### src/rtl/limbus_sysid_pkg.sv
`default_nettype none
// ============================================================================
// Module      : limbus_sysid_pkg
// Description : Register map and field constants shared by the limbus
//               system-identification peripheral.
// Revision    : 1.0 - initial release
// ============================================================================
package limbus_sysid_pkg;

    localparam logic [3:0] c_ADDR_ID        = 4'd0;
    localparam logic [3:0] c_ADDR_TIMESTAMP = 4'd1;
    localparam logic [3:0] c_ADDR_CAPS      = 4'd2;
    localparam logic [3:0] c_ADDR_SCRATCH   = 4'd3;
    localparam logic [3:0] c_ADDR_UPTIME_LO = 4'd4;
    localparam logic [3:0] c_ADDR_UPTIME_HI = 4'd5;
    localparam logic [3:0] c_ADDR_STATUS    = 4'd6;
    localparam logic [3:0] c_ADDR_RSVD      = 4'd7;
    localparam logic [3:0] c_ADDR_USER_BASE = 4'd8;

    localparam logic [15:0] c_CAPS_MAGIC = 16'h5359;

    localparam int c_STATUS_ERR_BIT = 0;

endpackage : limbus_sysid_pkg
`default_nettype wire

### src/rtl/limbus_uptime_ctr.sv
`default_nettype none
// ============================================================================
// Module      : limbus_uptime_ctr
// Description : Prescaled free-running uptime counter with a high-word shadow
//               captured on snapshot, so a LO/HI read pair is coherent.
// Revision    : 1.0 - initial release
// ============================================================================
module limbus_uptime_ctr #(
    parameter int UPTIME_W = 48,
    parameter int TICK_DIV = 1
) (
    input  logic        clk,
    input  logic        rst_n,
    input  logic        i_snapshot,
    output logic [31:0] o_uptime_lo,
    output logic [31:0] o_shadow
);

    localparam int                 c_PRE_W    = (TICK_DIV > 1) ? $clog2(TICK_DIV) : 1;
    localparam logic [c_PRE_W-1:0] c_PRE_LAST = c_PRE_W'(TICK_DIV - 1);

    logic [c_PRE_W-1:0]  r_pre_q,    w_pre_d;
    logic [UPTIME_W-1:0] r_uptime_q, w_uptime_d;
    logic [31:0]         r_shadow_q, w_shadow_d;
    logic                w_tick;

    always_comb begin
        w_tick     = (r_pre_q == c_PRE_LAST);
        w_pre_d    = w_tick ? '0 : r_pre_q + c_PRE_W'(1);
        w_uptime_d = w_tick ? r_uptime_q + UPTIME_W'(1) : r_uptime_q;
        // Shadow captures the upper bits on the same edge the LO word is sampled.
        w_shadow_d = i_snapshot ? 32'(r_uptime_q >> 32) : r_shadow_q;
    end

    always_ff @(posedge clk or negedge rst_n) begin
        if (!rst_n) begin
            r_pre_q    <= '0;
            r_uptime_q <= '0;
            r_shadow_q <= '0;
        end else begin
            r_pre_q    <= w_pre_d;
            r_uptime_q <= w_uptime_d;
            r_shadow_q <= w_shadow_d;
        end
    end

    assign o_uptime_lo = r_uptime_q[31:0];
    assign o_shadow    = r_shadow_q;

endmodule : limbus_uptime_ctr
`default_nettype wire

### src/rtl/limbus_sysid_ext.sv
`default_nettype none
// ============================================================================
// Module      : limbus_sysid_ext
// Description : Avalon-MM system-ID peripheral: ID, timestamp, capabilities,
//               scratch, coherent uptime, error status and user words.
// Revision    : 1.0 - initial release
// ============================================================================
module limbus_sysid_ext
    import limbus_sysid_pkg::*;
#(
    parameter logic [31:0] ID_VALUE       = 32'h0000_0000,
    parameter logic [31:0] TIMESTAMP      = 32'd1415705966,
    parameter int          NUM_USER_WORDS = 4,
    parameter logic [32*((NUM_USER_WORDS > 0) ? NUM_USER_WORDS : 1)-1:0] USER_WORDS = '0,
    parameter int          UPTIME_W       = 48,
    parameter int          TICK_DIV       = 1
) (
    input  logic        clock,
    input  logic        reset_n,
    input  logic [3:0]  address,
    input  logic        read,
    input  logic        write,
    input  logic [31:0] writedata,
    output logic [31:0] readdata,
    output logic        readdatavalid
);

    if (NUM_USER_WORDS > 8 || UPTIME_W < 33 || UPTIME_W > 64 || TICK_DIV < 1) begin : g_bad_params
        $error("limbus_sysid_ext: illegal parameter combination");
    end

    localparam logic [31:0] c_CAPS = {c_CAPS_MAGIC, 8'(UPTIME_W), 8'(NUM_USER_WORDS)};

    logic [31:0] w_user [8];

    for (genvar k = 0; k < 8; k++) begin : g_user
        if (k < NUM_USER_WORDS) begin : g_used
            assign w_user[k] = USER_WORDS[32*k +: 32];
        end else begin : g_unused
            assign w_user[k] = '0;
        end
    end

    logic [31:0] r_readdata_q, w_readdata_d;
    logic        r_rdv_q,      w_rdv_d;
    logic [31:0] r_scratch_q,  w_scratch_d;
    logic        r_err_q,      w_err_d;

    logic        w_rd_ok, w_wr_ok, w_collide;
    logic        w_wr_scratch, w_wr_status;
    logic        w_err_set, w_err_clr, w_snapshot;
    logic [31:0] w_rdata, w_status, w_uptime_lo, w_shadow;

    limbus_uptime_ctr #(
        .UPTIME_W (UPTIME_W),
        .TICK_DIV (TICK_DIV)
    ) u_uptime (
        .clk         (clock),
        .rst_n       (reset_n),
        .i_snapshot  (w_snapshot),
        .o_uptime_lo (w_uptime_lo),
        .o_shadow    (w_shadow)
    );

    always_comb begin
        // A read colliding with a write performs neither access.
        w_collide    = read & write;
        w_rd_ok      = read & ~write;
        w_wr_ok      = write & ~read;
        w_snapshot   = w_rd_ok && (address == c_ADDR_UPTIME_LO);
        w_wr_scratch = w_wr_ok && (address == c_ADDR_SCRATCH);
        w_wr_status  = w_wr_ok && (address == c_ADDR_STATUS);
        w_err_set    = w_collide | (w_wr_ok & ~w_wr_scratch & ~w_wr_status);
        w_err_clr    = w_wr_status & writedata[c_STATUS_ERR_BIT];

        w_status                   = '0;
        w_status[c_STATUS_ERR_BIT] = r_err_q;

        case (address)
            c_ADDR_ID:        w_rdata = ID_VALUE;
            c_ADDR_TIMESTAMP: w_rdata = TIMESTAMP;
            c_ADDR_CAPS:      w_rdata = c_CAPS;
            c_ADDR_SCRATCH:   w_rdata = r_scratch_q;
            c_ADDR_UPTIME_LO: w_rdata = w_uptime_lo;
            c_ADDR_UPTIME_HI: w_rdata = w_shadow;
            c_ADDR_STATUS:    w_rdata = w_status;
            c_ADDR_RSVD:      w_rdata = '0;
            default:          w_rdata = (address >= c_ADDR_USER_BASE) ? w_user[address[2:0]] : '0;
        endcase

        w_rdv_d      = w_rd_ok;
        w_readdata_d = w_rd_ok ? w_rdata : r_readdata_q;
        w_scratch_d  = w_wr_scratch ? writedata : r_scratch_q;
        // Set takes priority over a clear landing on the same edge.
        w_err_d      = w_err_set ? 1'b1 : (w_err_clr ? 1'b0 : r_err_q);
    end

    always_ff @(posedge clock or negedge reset_n) begin
        if (!reset_n) begin
            r_readdata_q <= '0;
            r_rdv_q      <= 1'b0;
            r_scratch_q  <= '0;
            r_err_q      <= 1'b0;
        end else begin
            r_readdata_q <= w_readdata_d;
            r_rdv_q      <= w_rdv_d;
            r_scratch_q  <= w_scratch_d;
            r_err_q      <= w_err_d;
        end
    end

    assign readdata      = r_readdata_q;
    assign readdatavalid = r_rdv_q;

endmodule : limbus_sysid_ext
`default_nettype wire

### config.mk
export PLATFORM = asap7
export DESIGN_NAME = limbus_sysid_ext
export DESIGN_NICKNAME = d
export VERILOG_FILES = /design/src/rtl/limbus_sysid_pkg.sv /design/src/rtl/limbus_uptime_ctr.sv /design/src/rtl/limbus_sysid_ext.sv
export SDC_FILE = /design/constraint.sdc
export NUM_CORES = 1
export LEC_CHECK = 0
export BUFFER_PORTS_ARGS = -buffer_cell BUFx4_ASAP7_75t_R
export CAP_MARGIN = 5
export CORE_MARGIN = 1
export CORE_UTILIZATION = 54
export CORNER = TC
export DETAILED_ROUTE_END_ITERATION = 7
export GPL_TIMING_DRIVEN = 0
export PLACE_DENSITY = 0.78
export SYNTH_ARGS = -nofsm -noshare
export SYNTH_HDL_FRONTEND = slang
export SYNTH_HIERARCHICAL = 1
export SYNTH_MINIMUM_KEEP_SIZE = 0
export SYNTH_SLANG_ARGS = --single-unit
export TNS_END_PERCENT = 5
### constraint.sdc
# times in ps, capacitances in fF
create_clock -name clock -period 295 [get_ports clock]
set_input_delay 0 -clock clock [delete_from_list [all_inputs] [get_ports clock]]
set_output_delay 0 -clock clock [all_outputs]
set_load 10 [all_outputs]
==> metrics.txt, run 1 <==
# TYPE chip_impl_metric gauge
chip_impl_metric{name="finalHoldWorstSlack",unit="ps"} 1.50
chip_impl_metric{name="share_seq_of_total_power",unit=""} 0.359
chip_impl_info{name="dominantRegCellSynth",value="DFFASRHQNx1_ASAP7_75t_R"} 1
chip_impl_metric{name="io-pin-count",unit=""} 73
chip_impl_metric{name="area_delta_synth_final",unit="%"} 34.2
chip_impl_info{name="run_status",value="finished with violations"} 1
chip_impl_metric{name="die-height",unit="um"} 16.0
chip_impl_info{name="launch_instance_of_the_worst_register_to_register_path",value="u_uptime/r_uptime_q[22]"} 1
chip_impl_metric{name="detailroute.via_count",unit=""} 8314
chip_impl_metric{name="dp_cells",unit=""} 1062
chip_impl_metric{name="row_count",unit=""} 51
chip_impl_metric{name="power_frac_clock",unit=""} 0.362
chip_impl_metric{name="yosysSeqAreaShare",unit=""} 0.467
chip_impl_metric{name="grt.overflow.total",unit=""} 0
chip_impl_info{name="cp-end-kind",value="flip-flop"} 1
chip_impl_metric{name="grt_usage",unit=""} 0.118
chip_impl_info{name="failing_checks",value="negative setup slack"} 1
chip_impl_metric{name="effective_utilization_at_floorplan",unit=""} 0.550
chip_impl_info{name="type_of_the_most_critical_hold_path",value="input port to async pin"} 1
chip_impl_metric{name="min_period_over_period",unit=""} 1.09
chip_impl_info{name="cp_common_cell",value="OR4x1_ASAP7_75t_R"} 1
chip_impl_metric{name="async_reset_ff_frac",unit=""} 1.00
chip_impl_metric{name="power.share.switching",unit=""} 0.330
chip_impl_info{name="crit_type",value="flip-flop to flip-flop"} 1
chip_impl_metric{name="worst-endpoint-required",unit="ps"} 359
chip_impl_metric{name="p_per_area",unit="nW/um2"} 10300
chip_impl_metric{name="post_synth_num_cell_types",unit=""} 37
chip_impl_metric{name="power_total",unit="W"} 0.00146
chip_impl_metric{name="p_leak",unit="nW"} 114
chip_impl_metric{name="timing.critical_path.fanout_max",unit=""} 6
chip_impl_info{name="grt_setup_unrepaired",value="yes"} 1
chip_impl_metric{name="detailedRoute.firstPassIterationCount",unit=""} 4
chip_impl_metric{name="first_global_vias",unit=""} 7644
chip_impl_metric{name="clk_pin_slew_worst_paths",unit="ps"} 16
chip_impl_metric{name="report.final.hold_viol_count",unit=""} 0
chip_impl_metric{name="clock_tree.buffer_depth",unit=""} 2
chip_impl_metric{name="initialDrtViolationCount",unit=""} 205
chip_impl_metric{name="postSynthCellCount",unit=""} 749
chip_impl_metric{name="ir_drop",unit="uV"} 3510
chip_impl_metric{name="synth_seq_cells",unit=""} 130
chip_impl_metric{name="insertedDiodeCount",unit=""} 0
chip_impl_metric{name="tritoncts_num_sinks",unit=""} 130
chip_impl_metric{name="share_of_final_layout_standard_cells_stronger_than_drive_strength_1",unit=""} 0.440
chip_impl_metric{name="skew",unit="ps"} 5.66
chip_impl_metric{name="die-area",unit="um2"} 255
chip_impl_metric{name="postPlaceCellArea",unit="um2"} 122
chip_impl_metric{name="least_margin_pin_slew",unit="ps"} 94.1
chip_impl_metric{name="die_width",unit="um"} 16.0
chip_impl_metric{name="routed_wire_length",unit="mm"} 2.48
chip_impl_info{name="critPathLaunchType",value="flip-flop"} 1
chip_impl_metric{name="postLayoutCellArea",unit="um2"} 142
chip_impl_metric{name="switchingPower",unit="W"} 0.000481
chip_impl_info{name="timing.critical_path.cells",value="OR4x1 > OR4x1 > OR4x1 > BUFx6f > OR3x1 > XOR2x2"} 1
chip_impl_metric{name="time_the_final_worst_path_needs_with_i_o_delays_and_setup",unit="ps"} 322
chip_impl_info{name="tritoncts_clock_tree",value="built"} 1
chip_impl_metric{name="cts_inserted_buffers",unit=""} 17
chip_impl_metric{name="power_frac_comb",unit=""} 0.279
chip_impl_metric{name="normalized_max_slew_margin",unit=""} 0.706
chip_impl_metric{name="synthesis.area_per_instance",unit="um2"} 0.141
chip_impl_metric{name="clock_latency",unit="ps"} 85
chip_impl_metric{name="via_per_inst",unit=""} 6.50
chip_impl_metric{name="cap_viol_max_count",unit=""} 0
chip_impl_metric{name="floorplan.core_area",unit="um2"} 192
chip_impl_metric{name="yosysWarningCount",unit=""} 33
chip_impl_metric{name="ant_nets",unit=""} 0
chip_impl_metric{name="finalMaxSlewViolations",unit=""} 0
chip_impl_metric{name="gp_routability_congestion",unit=""} 0.579
chip_impl_info{name="timing.critical_path.slowest_stage_cell",value="DFFASRHQNx1_ASAP7_75t_R"} 1
chip_impl_info{name="cp-startpoint",value="u_uptime/r_uptime_q[22]"} 1
chip_impl_metric{name="finish.cell_count_without_fillers",unit=""} 1279
chip_impl_metric{name="worst_slack_placed",unit="ps"} -50.6
chip_impl_metric{name="achievable-frequency",unit="GHz"} 3.10
chip_impl_metric{name="global_route_wire_length_before_repair",unit="mm"} 3.86
chip_impl_metric{name="numPortBuffers",unit=""} 68
chip_impl_metric{name="h-tree-depth",unit=""} 4
chip_impl_metric{name="critical_path.max_stage_delay",unit="ps"} 74
chip_impl_metric{name="remaining_drc_errors",unit=""} 0
chip_impl_metric{name="layout.nets",unit=""} 1204
chip_impl_metric{name="dp.final_hpwl",unit="mm"} 1.64
chip_impl_info{name="cts.root.buffer_cell",value="BUFx4_ASAP7_75t_R"} 1
chip_impl_metric{name="report.final.setup_viol",unit=""} 22
chip_impl_metric{name="grt_max_degree",unit=""} 131
chip_impl_metric{name="syn-cell-area",unit="um2"} 105
chip_impl_metric{name="cp.arrival",unit="ps"} 386
chip_impl_metric{name="intPower",unit="W"} 0.000979
chip_impl_metric{name="wl_per_cell",unit="um"} 1.94
chip_impl_metric{name="fin_ws",unit="ps"} -27.3
[cells by family (layout without fill, tap and decap cells)]
family / count (synthesis) / in the layout / synth area share
AND/OR/NAND/NOR: 195 / 195 / 0.172
XOR/XNOR: 29 / 29 / 0.0441
flip-flops: 130 / 130 / 0.467
other: 3 / 146 / 0.00124
buffers and inverters: 217 / 502 / 0.127
AO/OA/AOI/OAI: 175 / 175 / 0.189
[cells in the mapped netlist, types with 18 or more instances]
master                   instances  area share
DFFASRHQNx1_ASAP7_75t_R        130        0.47
INVx1_ASAP7_75t_R              127       0.053
BUFx2_ASAP7_75t_R               64       0.044
OR3x1_ASAP7_75t_R               64       0.053
NOR2x1_ASAP7_75t_R              45       0.037
OA21x2_ASAP7_75t_R              35       0.034
AO21x1_ASAP7_75t_R              29       0.024
AO21x2_ASAP7_75t_R              28       0.027
OR4x1_ASAP7_75t_R               22       0.021
NAND2x1_ASAP7_75t_R             20       0.017
XNOR2x2_ASAP7_75t_R             20       0.030
AOI21x1_ASAP7_75t_R             19       0.021
AOI22x1_ASAP7_75t_R             19       0.026
AND2x2_ASAP7_75t_R              18       0.015
[critical path, delay by kind of cell, from the launching register on]
kind,cells,cell delay (ps)
flip-flops,1,74
XOR/XNOR,1,34
buffers and inverters,1,26
AND/OR/NAND/NOR,4,167
[final timing paths]
path | depth (start not counted) | slack, ps | to
max | 6 | -27 | u_uptime/r_uptime_q[47]
min | 6 | 1 | readdata[0]
max reg2reg | 6 | -27 | u_uptime/r_uptime_q[47]
min reg2reg | 1 | 56 | readdata[26]
max in group asynchronous | 7 | 212 | u_uptime/r_uptime_q[21]
min in group clock | 6 | 7 | readdata[15]
[sequential cells by signal, indices dropped and copies added, names as in the netlist]
| name | count |
|---|---|
| readdatavalid | 1 |
| u_uptime/r_uptime_q | 48 |
| r_err_q | 1 |
| r_scratch_q | 32 |
| u_uptime/o_shadow | 16 |
| readdata | 32 |
[metal layers]
metal / wire length [um] / GRT usage
M3: 1290 / 0.250
M6: 0 / 0
M2: 858 / 0.265
M7: 0 / 0
M4: 269 / 0.0357
M5: 60 / 0.0261
[power by group through the flow]
stage / clock network [W] / registers (W) / logic [W]
6_report: 0.000529 / 0.000524 / 0.000407
3_5_place_dp: 0 / 0.000531 / 0.000339
2_1_floorplan: 0 / 0.000523 / 0.000259
4_1_cts: 0.000532 / 0.000523 / 0.000397
5_1_grt: 0.000549 / 0.000525 / 0.000423
3_3_place_gp: 0 / 0.000531 / 0.000335
[final cells by class]
class | count | area, um2
tie cells | 146 | 6.39
clock buffers | 21 | 4.10
plain buffers | 85 | 7.64
inverters | 131 | 5.79
clock inverters | 11 | 0.933
fillers | 877 | 50.3
flip-flops and latches | 130 | 49.3
well taps | 102 | 2.97
repair buffers | 254 | 21.7
multi-input cells | 399 | 42.7
[metrics by stage]
stage / util / setup TNS [ps]
after floorplan: - / -255
after global placement: 0.634 / -872
after detailed placement: 0.634 / -890
after CTS: 0.731 / -263
after global routing: 0.738 / -416
final: 0.738 / -325
[cells in the final DEF (no fill, tap or decap), types with 20 or more instances in the layout]
cell type	n
BUFx2_ASAP7_75t_R	219
DFFASRHQNx1_ASAP7_75t_R	130
TIEHIx1_ASAP7_75t_R	130
INVx1_ASAP7_75t_R	127
BUFx4_ASAP7_75t_R	69
OR3x1_ASAP7_75t_R	63
NOR2x1_ASAP7_75t_R	44
BUFx3_ASAP7_75t_R	37
OA21x2_ASAP7_75t_R	35
AO21x1_ASAP7_75t_R	29
AO21x2_ASAP7_75t_R	28
OR4x1_ASAP7_75t_R	22
NAND2x1_ASAP7_75t_R	20
XNOR2x2_ASAP7_75t_R	20
[what timing repair did]
item,in CTS,in global routing
hold buffers,151,4
setup buffers,26,3
endpoints found under the hold margin,145,73
gates resized for setup,4,0
setup endpoints to repair,30,23
pin swaps,21,14
No activity file was read; power rests on OpenSTA's default activity.
==> run 2: changes to the inputs <==
Settings changed: CORE_MARGIN 1 to 1.2.
==> run 2 against run 1 <==
  * The flow still finishes with violations (negative setup slack)
  * Clock skew down 0.33 ps
  * Hold slack better by 2.6 ps
  * Combinational power about the same
  * Critical endpoint unchanged
  * Largest power group unchanged
==> metrics.txt, run 2 (synthesized netlist as in run 1, its figures left out) <==
# TYPE chip_impl_metric gauge
chip_impl_metric{name="gp_routability_congestion",unit=""} 0.596
chip_impl_metric{name="grt_max_degree",unit=""} 123
chip_impl_metric{name="layout.nets",unit=""} 1205
chip_impl_info{name="cts.root.buffer_cell",value="BUFx4_ASAP7_75t_R"} 1
chip_impl_metric{name="number_of_buffers_and_inverters_on_the_critical_path",unit=""} 1
chip_impl_metric{name="report.final.setup_viol",unit=""} 22
chip_impl_info{name="top_register",value="u_uptime/r_uptime_q"} 1
chip_impl_metric{name="skew",unit="ps"} 5.34
chip_impl_metric{name="finalMaxSlewViolations",unit=""} 0
chip_impl_metric{name="numPortBuffers",unit=""} 68
chip_impl_metric{name="wl_per_cell",unit="um"} 1.95
chip_impl_metric{name="clock_tree.buffer_depth",unit=""} 2
chip_impl_info{name="grt_most_used_layer",value="M2"} 1
chip_impl_info{name="min_delay_startpoint",value="address[2]"} 1
chip_impl_metric{name="remaining_drc_errors",unit=""} 0
chip_impl_metric{name="fin_ws",unit="ps"} -31.2
chip_impl_metric{name="ant_nets",unit=""} 0
chip_impl_metric{name="tritoncts_num_sinks",unit=""} 130
chip_impl_metric{name="timing.critical_path.fanout_max",unit=""} 7
chip_impl_info{name="mostFrequentLayoutCell",value="BUFx2_ASAP7_75t_R"} 1
chip_impl_metric{name="area_delta_synth_final",unit="%"} 34.7
chip_impl_info{name="run_status",value="finished with violations"} 1
chip_impl_metric{name="initialDrtViolationCount",unit=""} 223
chip_impl_metric{name="io-pin-count",unit=""} 73
chip_impl_metric{name="grt.overflow.total",unit=""} 0
chip_impl_metric{name="min_period_over_period",unit=""} 1.11
chip_impl_metric{name="final.setup.tns",unit="ps"} -379
chip_impl_metric{name="cap_viol_max_count",unit=""} 0
chip_impl_metric{name="normalized_max_slew_margin",unit=""} 0.714
chip_impl_metric{name="dp_cells",unit=""} 1062
chip_impl_metric{name="time_the_final_worst_path_needs_with_i_o_delays_and_setup",unit="ps"} 326
chip_impl_metric{name="effective_utilization_at_floorplan",unit=""} 0.550
chip_impl_metric{name="routed_wire_length",unit="mm"} 2.50
chip_impl_info{name="tritoncts_clock_tree",value="built"} 1
chip_impl_metric{name="worst-endpoint-required",unit="ps"} 359
chip_impl_metric{name="m4_usage",unit=""} 0.0349
chip_impl_info{name="crit_type",value="flip-flop to flip-flop"} 1
chip_impl_metric{name="least_margin_pin_slew",unit="ps"} 91.7
chip_impl_metric{name="row_count",unit=""} 51
chip_impl_metric{name="clk_pin_slew_worst_paths",unit="ps"} 15
chip_impl_metric{name="insertedDiodeCount",unit=""} 0
chip_impl_metric{name="clock_latency",unit="ps"} 85
chip_impl_metric{name="die_width",unit="um"} 16.4
chip_impl_info{name="path_delay_family",value="simple AND/OR/NAND/NOR gates"} 1
chip_impl_metric{name="p_leak",unit="nW"} 114
chip_impl_metric{name="h-tree-depth",unit=""} 4
chip_impl_metric{name="r2r_setup_slack",unit="ps"} -31
chip_impl_info{name="timing.critical_path.cells",value="OR5x1 > OR2x2 > OR4x1 > BUFx6f > OR3x1 > XOR2x2"} 1
chip_impl_metric{name="largest_register_ff_count",unit=""} 48
chip_impl_metric{name="detailedRoute.firstPassIterationCount",unit=""} 4
chip_impl_info{name="cp-startpoint",value="u_uptime/r_uptime_q[4]"} 1
chip_impl_info{name="grt_setup_unrepaired",value="yes"} 1
chip_impl_metric{name="cp.arrival",unit="ps"} 390
chip_impl_metric{name="detailroute.via_count",unit=""} 8330
chip_impl_metric{name="global_route_wire_length_before_repair",unit="mm"} 3.93
chip_impl_metric{name="dp.final_hpwl",unit="mm"} 1.67
chip_impl_metric{name="grt.m2_usage",unit=""} 0.266
chip_impl_info{name="launch_instance_of_the_worst_register_to_register_path",value="u_uptime/r_uptime_q[4]"} 1
chip_impl_metric{name="die-area",unit="um2"} 268
chip_impl_metric{name="report.final.hold_viol_count",unit=""} 0
chip_impl_info{name="type_of_the_most_critical_hold_path",value="input port to flip-flop"} 1
chip_impl_metric{name="via_per_inst",unit=""} 6.51
chip_impl_metric{name="finish.cell_count_without_fillers",unit=""} 1280
chip_impl_info{name="cp-end-kind",value="flip-flop"} 1
chip_impl_metric{name="floorplan.core_area",unit="um2"} 192
chip_impl_metric{name="die-height",unit="um"} 16.4
chip_impl_metric{name="final.fill_count",unit=""} 896
chip_impl_info{name="critPathLaunchType",value="flip-flop"} 1
chip_impl_metric{name="p_per_area",unit="nW/um2"} 10500
chip_impl_metric{name="cts_inserted_buffers",unit=""} 17
chip_impl_info{name="most_frequent_cells_in_the_layout",value="219 x BUFx2_ASAP7_75t_R, 130 x DFFASRHQNx1_ASAP7_75t_R, 130 x TIEHIx1_ASAP7_75t_R"} 1
chip_impl_metric{name="first_global_vias",unit=""} 7733
chip_impl_info{name="failing_checks",value="negative setup slack"} 1
chip_impl_metric{name="grt_util_m3",unit=""} 0.243
chip_impl_metric{name="grt_usage",unit=""} 0.117
chip_impl_info{name="timing.critical_path.slowest_stage_cell",value="OR5x1_ASAP7_75t_R"} 1
chip_impl_metric{name="share_of_final_layout_standard_cells_stronger_than_drive_strength_1",unit=""} 0.442
chip_impl_metric{name="critical_path.max_stage_delay",unit="ps"} 65
chip_impl_metric{name="ir_drop",unit="uV"} 3940
chip_impl_metric{name="achievable-frequency",unit="GHz"} 3.07
## run 2: cell types whose count changed in the layout (fill, tap and decap cells not counted)
cell                before  now
NOR2x2_ASAP7_75t_R       2    4
INVx6_ASAP7_75t_R        2    1
NOR2x1_ASAP7_75t_R      44   42
BUFx8_ASAP7_75t_R        3    1
INVx5_ASAP7_75t_R        0    1
BUFx10_ASAP7_75t_R      17   21
INVx4_ASAP7_75t_R        3    4
INVx3_ASAP7_75t_R        6    3
BUFx3_ASAP7_75t_R       37   38
## run 2: repair_timing
action	in CTS	in global routing
pin swaps	19	5
hold endpoints to repair	195	71
setup endpoints to repair	30	27
gates resized for setup	5	1
hold buffers	151	4
gates cloned	0	0
setup buffers	29	0
## run 2: worst reg2reg max path, delay by kind of cell, from the launching register on
family	cells	stage delay, ps
flops	1	62
buf+inv	1	27
xor+xnor	1	35
simple gates	4	183
## run 2: path summary, 6_finish.rpt
path	to	cells after the start
worst min register to register	readdata[21]	1
worst max register to register	u_uptime/r_uptime_q[47]	6
max in group asynchronous	readdata[30]	8
min in group asynchronous	readdata[6]	7
worst min-delay path	readdata[17]	6
worst max-delay path	u_uptime/r_uptime_q[47]	6
## run 2: cell type report
class / instances / area (um2) / area share
flip-flops and latches: 130 / 49.3 / 0.347
multi-input cells: 399 / 42.9 / 0.302
repair buffers: 254 / 21.7 / 0.152
plain buffers: 86 / 7.79 / 0.0548
tie cells: 146 / 6.39 / 0.0449
inverters: 131 / 5.79 / 0.0407
clock buffers: 23 / 4.56 / 0.0321
well taps: 102 / 2.97 / 0.0209
clock inverters: 9 / 0.787 / 0.00554
## run 2: metrics by stage
step                      cell area [um2]  total power (W)   util  hold WS, ps  worst slack (ps)
after floorplan                       112         0.000782      -        -21.2             -24.9
after global placement                122         0.000866  0.634         32.2             -51.4
after detailed placement              122         0.000869  0.634         32.6             -54.4
after CTS                             141          0.00148  0.734        0.100             -25.4
after global routing                  142          0.00153  0.741         1.17             -35.4
final                                 142          0.00149  0.741         4.09             -31.2
## run 2: layer usage
layer,wire [um],vias up,part of all wire
M3,1300,589,0.52
M4,292,64,0.12
M6,0,0,0
M5,61,0,0.024
M2,848,4574,0.34
M1,-,3103,-
M7,0,-,0
## run 2: report_power, final
group	internal (W)	leakage [nW]	switching (W)
Sequential	0.000480	21.7	0.0000438
Clock	0.000333	7.73	0.000227
Combinational	0.000198	85.1	0.000211
Total	0.00101	114	0.000482
==> run 3: changes to the inputs <==
==> constraint.sdc (replaced) <==
# times in ps, capacitances in fF
create_clock -name clock -period 295 [get_ports clock]
set_input_delay 29.5 -clock clock [delete_from_list [all_inputs] [get_ports clock]]
set_output_delay 29.5 -clock clock [all_outputs]
set_load 10 [all_outputs]
==> run 3 against run 2 <==
  * The flow still finishes with violations (negative setup slack)
  * Setup slack better by 0.91 ps
  * Core utilization down 3.1 points
  * Clock skew down 0.055 ps
  * Cell area down 4.2%
==> metrics.txt, run 3 (synthesized netlist as in run 1, its figures left out) <==
# TYPE chip_impl_metric gauge
chip_impl_info{name="run_status",value="finished with violations"} 1
chip_impl_info{name="failing_checks",value="negative setup slack"} 1
chip_impl_info{name="hold_path_end",value="readdata[25]"} 1
chip_impl_metric{name="routed-wl-m4",unit="um"} 278
chip_impl_metric{name="cp.arrival",unit="ps"} 389
chip_impl_metric{name="io-pin-count",unit=""} 73
chip_impl_metric{name="die-area",unit="um2"} 268
chip_impl_metric{name="postPlaceCellArea",unit="um2"} 122
chip_impl_metric{name="cts_inserted_buffers",unit=""} 17
chip_impl_metric{name="wl_per_cell",unit="um"} 1.97
chip_impl_metric{name="min_path_cells",unit=""} 4
chip_impl_metric{name="clock_latency",unit="ps"} 85
chip_impl_metric{name="postLayoutCellArea",unit="um2"} 136
chip_impl_metric{name="clk_pin_slew_worst_paths",unit="ps"} 15
chip_impl_metric{name="routed_wire_length",unit="mm"} 2.36
chip_impl_metric{name="normalized_max_slew_margin",unit=""} 0.595
chip_impl_metric{name="initialDrtViolationCount",unit=""} 225
chip_impl_metric{name="finalMaxSlewViolations",unit=""} 0
chip_impl_metric{name="tritoncts_num_sinks",unit=""} 130
chip_impl_metric{name="least_margin_pin_slew",unit="ps"} 130
chip_impl_metric{name="min_period_over_period",unit=""} 1.10
chip_impl_metric{name="report.final.hold_viol_count",unit=""} 0
chip_impl_metric{name="report.final.setup_viol",unit=""} 22
chip_impl_metric{name="p_leak",unit="nW"} 109
chip_impl_metric{name="dp.final_hpwl",unit="mm"} 1.67
chip_impl_info{name="mostFrequentLayoutCell",value="BUFx2_ASAP7_75t_R"} 1
chip_impl_metric{name="die_width",unit="um"} 16.4
chip_impl_info{name="launch_instance_of_the_worst_register_to_register_path",value="u_uptime/r_uptime_q[0]"} 1
chip_impl_metric{name="wl_m2",unit="um"} 824
chip_impl_metric{name="effective_utilization_at_floorplan",unit=""} 0.550
chip_impl_info{name="grt_setup_unrepaired",value="yes"} 1
chip_impl_metric{name="worstRegToRegCells",unit=""} 6
chip_impl_info{name="crit_type",value="flip-flop to flip-flop"} 1
chip_impl_metric{name="detailroute.via_count",unit=""} 8036
chip_impl_metric{name="row_count",unit=""} 51
chip_impl_metric{name="global_route_wire_length_before_repair",unit="mm"} 3.69
chip_impl_info{name="most_frequent_cells_in_the_layout",value="136 x BUFx2_ASAP7_75t_R, 130 x DFFASRHQNx1_ASAP7_75t_R, 130 x TIEHIx1_ASAP7_75t_R"} 1
chip_impl_metric{name="remaining_drc_errors",unit=""} 0
chip_impl_metric{name="insertedDiodeCount",unit=""} 0
chip_impl_metric{name="final_util",unit=""} 0.710
chip_impl_metric{name="worst-endpoint-required",unit="ps"} 359
chip_impl_info{name="r2r-end",value="u_uptime/r_uptime_q[47]"} 1
chip_impl_info{name="cp-end-kind",value="flip-flop"} 1
chip_impl_metric{name="r2r_setup_slack",unit="ps"} -30
chip_impl_metric{name="grt_usage",unit=""} 0.110
chip_impl_metric{name="skew",unit="ps"} 5.28
chip_impl_metric{name="final.fill_count",unit=""} 959
chip_impl_metric{name="finalHoldWorstSlack",unit="ps"} 5.40
chip_impl_metric{name="grt.overflow.total",unit=""} 0
chip_impl_info{name="min_delay_startpoint",value="address[2]"} 1
chip_impl_metric{name="via_per_inst",unit=""} 6.71
chip_impl_metric{name="cap_viol_max_count",unit=""} 0
chip_impl_metric{name="layout.nets",unit=""} 1123
chip_impl_info{name="tritoncts_clock_tree",value="built"} 1
chip_impl_metric{name="first_global_vias",unit=""} 7259
chip_impl_info{name="top_register",value="u_uptime/r_uptime_q"} 1
chip_impl_info{name="type_of_the_most_critical_hold_path",value="input port to flip-flop"} 1
chip_impl_metric{name="time_the_final_worst_path_needs_with_i_o_delays_and_setup",unit="ps"} 325
chip_impl_metric{name="worst_slack_placed",unit="ps"} -54.4
chip_impl_info{name="critPathLaunchType",value="flip-flop"} 1
chip_impl_metric{name="grt_max_degree",unit=""} 131
chip_impl_metric{name="detailedRoute.firstPassIterationCount",unit=""} 4
chip_impl_metric{name="die-height",unit="um"} 16.4
chip_impl_metric{name="gp_routability_congestion",unit=""} 0.596
chip_impl_metric{name="ir_drop",unit="uV"} 3930
chip_impl_metric{name="timing.critical_path.fanout_max",unit=""} 7
chip_impl_info{name="cts.root.buffer_cell",value="BUFx4_ASAP7_75t_R"} 1
chip_impl_metric{name="largest_register_ff_count",unit=""} 48
chip_impl_metric{name="p_per_area",unit="nW/um2"} 10600
chip_impl_metric{name="m3RoutedLength",unit="mm"} 1.20
chip_impl_metric{name="h-tree-depth",unit=""} 4
chip_impl_metric{name="clock_tree.buffer_depth",unit=""} 2
chip_impl_metric{name="area_delta_synth_final",unit="%"} 29.0
chip_impl_metric{name="ant_nets",unit=""} 0
chip_impl_metric{name="share_of_final_layout_standard_cells_stronger_than_drive_strength_1",unit=""} 0.401
chip_impl_metric{name="numPortBuffers",unit=""} 68
chip_impl_metric{name="achievable-frequency",unit="GHz"} 3.07
chip_impl_metric{name="floorplan.core_area",unit="um2"} 192
chip_impl_metric{name="fin_ws",unit="ps"} -30.3
==> run 3: cell count changes in the layout (fill, tap and decap cells not counted), sizes merged <==
cell  previous run  this run
BUF            363       281
==> run 3: repair_timing <==
| item | in CTS | in global routing |
|---|---|---|
| setup buffers | 29 | 0 |
| hold buffers | 69 | 4 |
| resized for setup | 5 | 2 |
| pin swaps | 19 | 6 |
| setup endpoints to repair | 30 | 37 |
| hold endpoints to repair | 37 | 29 |
==> run 3: metrics by stage <==
step           setup TNS [ps]  std cells  power, W
2_1_floorplan            -255        892  0.000782
3_3_place_gp            -1277       1062  0.000866
3_5_place_dp            -1379       1062  0.000869
4_1_cts                  -285       1192   0.00144
5_1_grt                  -477       1198   0.00148
6_report                 -376       1198   0.00144
==> run 3: layout make-up <==
| type | instances | area, um2 | share of cell area |
|---|---|---|---|
| Clock inverter | 9 | 0.787 | 0.00578 |
| Buffer | 86 | 7.80 | 0.0573 |
| Clock buffer | 23 | 4.56 | 0.0335 |
| Sequential cell | 130 | 49.3 | 0.362 |
| Timing Repair Buffer | 172 | 15.7 | 0.115 |
| Tie cell | 146 | 6.39 | 0.0469 |
| Tap cell | 102 | 2.97 | 0.0219 |
| Multi-Input combinational cell | 399 | 42.9 | 0.315 |
| Inverter | 131 | 5.79 | 0.0425 |
==> run 3: how the worst max path moves through the flow <==
stage | startpoint | endpoint | slack (ps) | depth (start not counted)
6_report | u_uptime/r_uptime_q[0] | u_uptime/r_uptime_q[47] | -30 | 6
5_1_grt | u_uptime/r_uptime_q[3] | u_uptime/r_uptime_q[47] | -35 | 6
4_1_cts | u_uptime/r_uptime_q[4] | u_uptime/r_uptime_q[47] | -25 | 6
3_5_place_dp | u_uptime/r_uptime_q[1] | u_uptime/r_uptime_q[47] | -54 | 6
3_3_place_gp | u_uptime/r_uptime_q[1] | u_uptime/r_uptime_q[47] | -51 | 6
2_1_floorplan | u_uptime/r_uptime_q[1] | u_uptime/r_uptime_q[35] | -25 | 6
==> run 3: routing by layer <==
metal | GRT usage | vias up | share of wire
M6 | 0 | 0 | 0
M7 | 0 | - | 0
M1 | - | 2939 | -
M2 | 0.250 | 4476 | 0.35
M5 | 0.0239 | 0 | 0.025
M4 | 0.0388 | 63 | 0.12
M3 | 0.224 | 558 | 0.51
==> run 3: report_power, final <==
group	total, W	switching (W)	internal (W)
Clock	0.000559	0.000226	0.000333
Sequential	0.000523	0.0000431	0.000480
Combinational	0.000361	0.000197	0.000164
==> run 3: worst max-delay path, stage by stage (launching register included) <==
cell and delay (ps):
DFFASRHQNx1_ASAP7_75t_R 62, OR5x1_ASAP7_75t_R 64, OR2x2_ASAP7_75t_R 37, OR4x1_ASAP7_75t_R 45
BUFx6f_ASAP7_75t_R 26, OR3x1_ASAP7_75t_R 33, XOR2x2_ASAP7_75t_R 34
